==> config.mk <==
export PLATFORM = ihp-sg13g2
export DESIGN_NAME = instr_mem_fetch
export DESIGN_NICKNAME = d
export VERILOG_FILES = /design/src/rtl/glorb_pkg.sv /design/src/rtl/imem_ram.sv /design/src/rtl/instr_mem_fetch.sv
export SDC_FILE = /design/constraint.sdc
export NUM_CORES = 1
export LEC_CHECK = 0
export BUFFER_PORTS_ARGS = -buffer_cell sg13g2_buf_2
export CORE_AREA = 24 24 261 264
export DETAILED_ROUTE_END_ITERATION = 8
export DIE_AREA = 0 0 285 288
export SLEW_MARGIN = 20
export SYNTH_ARGS = -nofsm -noshare
export SYNTH_HDL_FRONTEND = slang
export SYNTH_HIERARCHICAL = 1
export SYNTH_SLANG_ARGS = --single-unit
==> constraint.sdc <==
create_clock -name clk -period 1.4 [get_ports clk]
set_input_delay 0.35 -clock clk [delete_from_list [all_inputs] [get_ports clk]]
set_output_delay 0.35 -clock clk [all_outputs]
set_load 0.02 [all_outputs]
==> src/rtl/glorb_pkg.sv <==
// Shared definitions for the instruction-memory fetch slice.
// The package holds the default widths, the LOAD/RUN state type and the NOP encoding.
package glorb_pkg;

    localparam int IW_DEF  = 8;
    localparam int IMW_DEF = 4;

    typedef enum logic {
        LOAD = 1'b0,
        RUN  = 1'b1
    } fetch_state_t;

    // All-zero instruction word; consumers take the low IW bits.
    localparam logic [63:0] NOP_WORD = 64'h0;

endpackage

==> src/rtl/imem_ram.sv <==
// Simple dual-port block RAM: synchronous write, registered read, no reset on the array.
// It is kept generic so the data memory can reuse it later.
module imem_ram #(
    parameter int W  = 8,
    parameter int AW = 4
) (
    input  logic          clk,
    input  logic          wr_en,
    input  logic [AW-1:0] wr_addr,
    input  logic [W-1:0]  wr_data,
    input  logic          rd_en,
    input  logic [AW-1:0] rd_addr,
    output logic [W-1:0]  rd_data
);

    localparam int DEPTH = 2 ** AW;

    logic [W-1:0] mem_q [DEPTH];
    logic [W-1:0] rd_data_q;

    always_ff @(posedge clk) begin
        if (wr_en) begin
            mem_q[wr_addr] <= wr_data;
        end
        if (rd_en) begin
            rd_data_q <= mem_q[rd_addr];
        end
    end

    assign rd_data = rd_data_q;

endmodule

==> src/rtl/instr_mem_fetch.sv <==
// Instruction memory at the far end of the fetch interface: serial program load, then 1-cycle fetches.
// Define IMEM_PARITY_EN to store an even-parity bit per word and expose instr_perr.
module instr_mem_fetch
    import glorb_pkg::*;
#(
    parameter int IW  = IW_DEF,
    parameter int IMW = IMW_DEF
) (
    input  logic           clk,
    input  logic           rst_n,
    input  logic           load_valid,
    output logic           load_ready,
    input  logic [IW-1:0]  load_data,
    input  logic           load_last,
    input  logic           reload,
    output logic           start,
    output logic           running,
    output logic [IMW:0]   prog_len,
    input  logic           fetch_req,
    input  logic [IMW-1:0] fetch_addr,
    input  logic           branch_taken,
    output logic [IW-1:0]  instr_out,
    output logic           instr_valid,
`ifdef IMEM_PARITY_EN
    output logic           instr_perr,
`endif
    output logic           fetch_oob
);

`ifdef IMEM_PARITY_EN
    localparam int RW = IW + 1;
`else
    localparam int RW = IW;
`endif
    localparam logic [IMW-1:0] PTR_MAX = {IMW{1'b1}};

    fetch_state_t   state_q, state_d;
    logic [IMW-1:0] wr_ptr_q, wr_ptr_d;
    logic [IMW:0]   prog_len_q, prog_len_d;
    logic           start_q, start_d;
    logic           load_ready_q, load_ready_d;
    logic           resp_valid_q, resp_valid_d;
    logic           nop_sel_q, nop_sel_d;

    logic           load_fire;
    logic           fetch_acc;
    logic           addr_oob;
    logic [RW-1:0]  wr_word;
    logic [RW-1:0]  rd_word;

    assign load_fire = (state_q == LOAD) && load_valid && load_ready_q;
    assign fetch_acc = (state_q == RUN) && fetch_req && !reload;
    assign addr_oob  = ({1'b0, fetch_addr} >= prog_len_q);

`ifdef IMEM_PARITY_EN
    assign wr_word = {^load_data, load_data};
`else
    assign wr_word = load_data;
`endif

    imem_ram #(
        .W  (RW),
        .AW (IMW)
    ) u_ram (
        .clk     (clk),
        .wr_en   (load_fire),
        .wr_addr (wr_ptr_q),
        .wr_data (wr_word),
        .rd_en   (fetch_acc),
        .rd_addr (fetch_addr),
        .rd_data (rd_word)
    );

    // State register and datapath flops.
    always_ff @(posedge clk or negedge rst_n) begin
        if (!rst_n) begin
            state_q      <= LOAD;
            wr_ptr_q     <= '0;
            prog_len_q   <= '0;
            start_q      <= 1'b0;
            load_ready_q <= 1'b0;
            resp_valid_q <= 1'b0;
            nop_sel_q    <= 1'b1;
        end else begin
            state_q      <= state_d;
            wr_ptr_q     <= wr_ptr_d;
            prog_len_q   <= prog_len_d;
            start_q      <= start_d;
            load_ready_q <= load_ready_d;
            resp_valid_q <= resp_valid_d;
            nop_sel_q    <= nop_sel_d;
        end
    end

    // The last writable word forces RUN even without load_last so the pointer never wraps.
    always_comb begin
        state_d = state_q;
        case (state_q)
            LOAD: begin
                if (load_fire && (load_last || (wr_ptr_q == PTR_MAX))) begin
                    state_d = RUN;
                end
            end
            RUN: begin
                if (reload) begin
                    state_d = LOAD;
                end
            end
            default: state_d = LOAD;
        endcase
    end

    always_comb begin
        wr_ptr_d     = wr_ptr_q;
        prog_len_d   = prog_len_q;
        nop_sel_d    = nop_sel_q;
        resp_valid_d = fetch_acc;
        start_d      = (state_q == LOAD) && (state_d == RUN);
        load_ready_d = (state_d == LOAD);
        if (load_fire) begin
            wr_ptr_d   = wr_ptr_q + IMW'(1);
            prog_len_d = {1'b0, wr_ptr_q} + (IMW + 1)'(1);
        end
        if ((state_q == RUN) && reload) begin
            wr_ptr_d   = '0;
            prog_len_d = '0;
        end
        // nop_sel only moves with an accepted fetch so instr_out holds between requests.
        if (fetch_acc) begin
            nop_sel_d = addr_oob;
        end
    end

    always_comb begin
        load_ready  = load_ready_q;
        start       = start_q;
        running     = (state_q == RUN);
        prog_len    = prog_len_q;
        instr_valid = resp_valid_q && !branch_taken;
        fetch_oob   = resp_valid_q && nop_sel_q;
        instr_out   = nop_sel_q ? NOP_WORD[IW-1:0] : rd_word[IW-1:0];
`ifdef IMEM_PARITY_EN
        instr_perr  = !nop_sel_q && ((^rd_word[IW-1:0]) != rd_word[IW]);
`endif
    end

endmodule

==> metrics.cfg <==
[cts]
cts.sinks=146
cts.repair.resized=3
clock_path_buffers=3
ctsHoldBuffers=0
cts.clk_slew.worst_paths_ns=0.03
h-tree-depth=5
post_cts.repair.setup_buffers=0
numCtsBuffers=49
cts_tree=built
cts-root-buf=buf_8
clk_latency_ns=0.37

[min_path]
min_from=reload
holdPathStages=2
holdPathEnd=prog_len[4]
hold_class=input pin to flop

[floorplanning]
die_h_um=288
die_w_um=285
well_tap_count=0
core_area_mm2=0.0555
die-area_mm2=0.0821
num_rows=62
start_util=0.229
pin_count=37

[sta]
setup_viol=0
rsz0062_at_grt=no
fin_tns_setup_ns=0
fmax_mhz=774
period_needed_ns=1.29
slew_headroom=0.898
hold_violations=0
fin_crit_sh=0.923
max_slew.worst_pin.slew_ns=0.255
clock_skew_ns=0.00715
drv_fanout=1
slew_violations=0

[worst_setup_path]
crit_path_top_delay_cell=dfrbpq_1
ff2ff_setup_slack_ns=0.18
rr_worst_depth=7
critPathMostFrequentCell=buf_2
crit_arrival_ns=0.94
cp_slowest_stage_delay_ns=0.29
endpoint_kind=output pin
worstSetupPathType=flop to output pin
timing.rr.end=u_ram/mem_q[11][1]
cp_max_fo=8
crit_chain=buf_2 > buf_2
crit_required_ns=1.05
r2r_start=running
cp_num_buf_inv=2
cp-start-kind=flop
cp_top_family=buffers and inverters

[routing]
viasPerCell=5.63
drt_first_pass_iters=4
postRouteAntennaNets=0
wl_um=22800
drcViolationCount=0
metal2Wirelength_um=12300
metal3_length_um=10400
vias=4141
drtIter0Drc=127
wl_metal4_um=162
avgRoutedWirePerCell_um=31.0

[placement]
dp_hpwl_um=17000
io_buffers=36
gp_congestion=0.462
placed_area_mm2=0.0141

[status]
violations=fanout limit
outcome=finished with violations

[layout]
drive_gt1_frac=0.177
antenna_cells=0
syn2layout_area_growth_pct=23.6
stdcell_area_mm2=0.0157
nets=743

[global_routing]
grt_util_all_layers=0.0375
antenna_found_initial=0
grt_max_degree=17
grt_overflow=0
grt_pass1_wl_um=34500
grt_pass1_vias=4643

[logic_synthesis]
syn_inst=479
yosysSeqAreaShare=0.563
synth_cell_types=33
yosysWarnings=4
ys_seq_elements=146
syn_avg_cell_area_um2=26.5
synthesis.area_mm2=0.0127

[power]
p_leak_nw=2590
peakVddDrop_uv=12700
power_density_mw_per_mm2=995

[flow_run]
maxCapViolCount=0

-- registers in the layout, indices dropped and copies added, names as in the netlist --
signal,count
wr_ptr_q,3
running,1
prog_len,2
nop_sel_q,1
load_ready,1
u_ram/mem_q,128
resp_valid_q,1
start,1
u_ram/rd_data,8
-- final cells by class --
| type | instances | area (um2) |
|---|---|---|
| Clock inverter | 14 | 76.2 |
| Multi-Input combinational cell | 270 | 4750 |
| Fill cell | 3609 | 39800 |
| Tie cell | 136 | 987 |
| Inverter | 15 | 85.3 |
| Sequential cell | 146 | 7150 |
| Clock buffer | 49 | 1500 |
| Timing Repair Buffer | 106 | 1150 |
-- stage by stage --
step	std cells	hold slack [ns]	setup slack, ns	utilization	total power, mW
6_report	736	0.135	0.108	0.283	15.6
5_1_grt	736	0.117	0.0203	0.283	16.3
4_1_cts	736	0.121	0.0490	0.283	15.7
3_5_place_dp	673	0.294	-0.0281	0.254	10.8
3_3_place_gp	673	0.290	-0.0168	0.254	10.7
2_1_floorplan	614	0.277	0.121	-	10.0
-- cell families after synthesis --
logic type,share of synthesized area
multiplexers,0.305
AO/OA/AOI/OAI,0.0150
buffers and inverters,0.0632
flip-flops,0.563
other,0.000571
XOR/XNOR,0.00343
AND/OR/NAND/NOR,0.0498
-- power breakdown --
part | internal [mW] | total (mW) | switching (mW)
registers | 7.80 | 8.38 | 0.577
logic | 1.48 | 2.33 | 0.850
clock network | 3.42 | 4.93 | 1.51
-- cell usage after synthesis --
library cell,number,area (um2)
a21oi_1,4,36.3
a221oi_1,2,29.0
a22oi_1,9,97.6
and2_1,12,109
buf_1,18,131
buf_16,5,227
buf_2,1,9.07
buf_4,21,305
buf_8,2,47.2
dfrbpq_1,146,7150
inv_1,13,70.8
inv_2,2,14.5
mux2_1,153,2780
mux4_1,29,1100
nand2_1,9,65.3
nand2_2,1,10.9
nand2b_1,9,81.6
nand2b_2,1,14.5
nand3_1,2,18.1
nand3b_1,2,25.4
nand4_1,3,32.7
nor2_1,14,102
nor2b_1,5,45.4
nor2b_2,1,12.7
nor3_1,1,9.07
nor3_2,4,65.3
nor4_1,1,10.9
nor4_2,1,21.8
o21ai_1,3,27.2
or2_1,1,9.07
tiehi,1,7.26
xnor2_1,2,29.0
xor2_1,1,14.5
-- how the worst max path moves through the flow --
stage	start	endpoint	depth (start not counted)
4_1_cts	prog_len[3]	prog_len[3]	2
3_5_place_dp	fetch_addr[2]	u_ram/rd_data[7]	7
2_1_floorplan	load_valid	u_ram/mem_q[2][0]	8
3_3_place_gp	fetch_addr[2]	u_ram/rd_data[7]	7
5_1_grt	nop_sel_q	instr_out[0]	3
6_report	prog_len[3]	prog_len[3]	2
-- layer usage --
layer / vias to the layer above / GRT usage / share of wire
Metal2: 1874 / 0.0887 / 0.54
Metal4: 4 / 0 / 0.0071
Metal5: - / 0 / 0.00074
Metal1: 2232 / - / -
Metal3: 31 / 0.0635 / 0.45
-- layout by cell type, fill, tap and decap left out, types with 2 or more instances in the layout --
| cell type | n |
|---|---|
| dfrbpq_1 | 145 |
| buf_2 | 50 |
| a21oi_1 | 4 |
| tiehi | 136 |
| nand3_1 | 2 |
| inv_1 | 27 |
| buf_8 | 49 |
| nand2b_1 | 9 |
| mux2_1 | 153 |
| inv_2 | 2 |
| and2_1 | 12 |
| o21ai_1 | 3 |
| nor3_2 | 4 |
| buf_16 | 16 |
| nand3b_1 | 2 |
| nand2_1 | 9 |
| nor2_1 | 14 |
| buf_4 | 4 |
| nor2b_1 | 5 |
| nand4_1 | 3 |
| a221oi_1 | 2 |
| mux4_1 | 29 |
| a22oi_1 | 9 |
| xnor2_1 | 2 |
| buf_1 | 36 |
No activity file was read; power rests on OpenSTA's default activity.
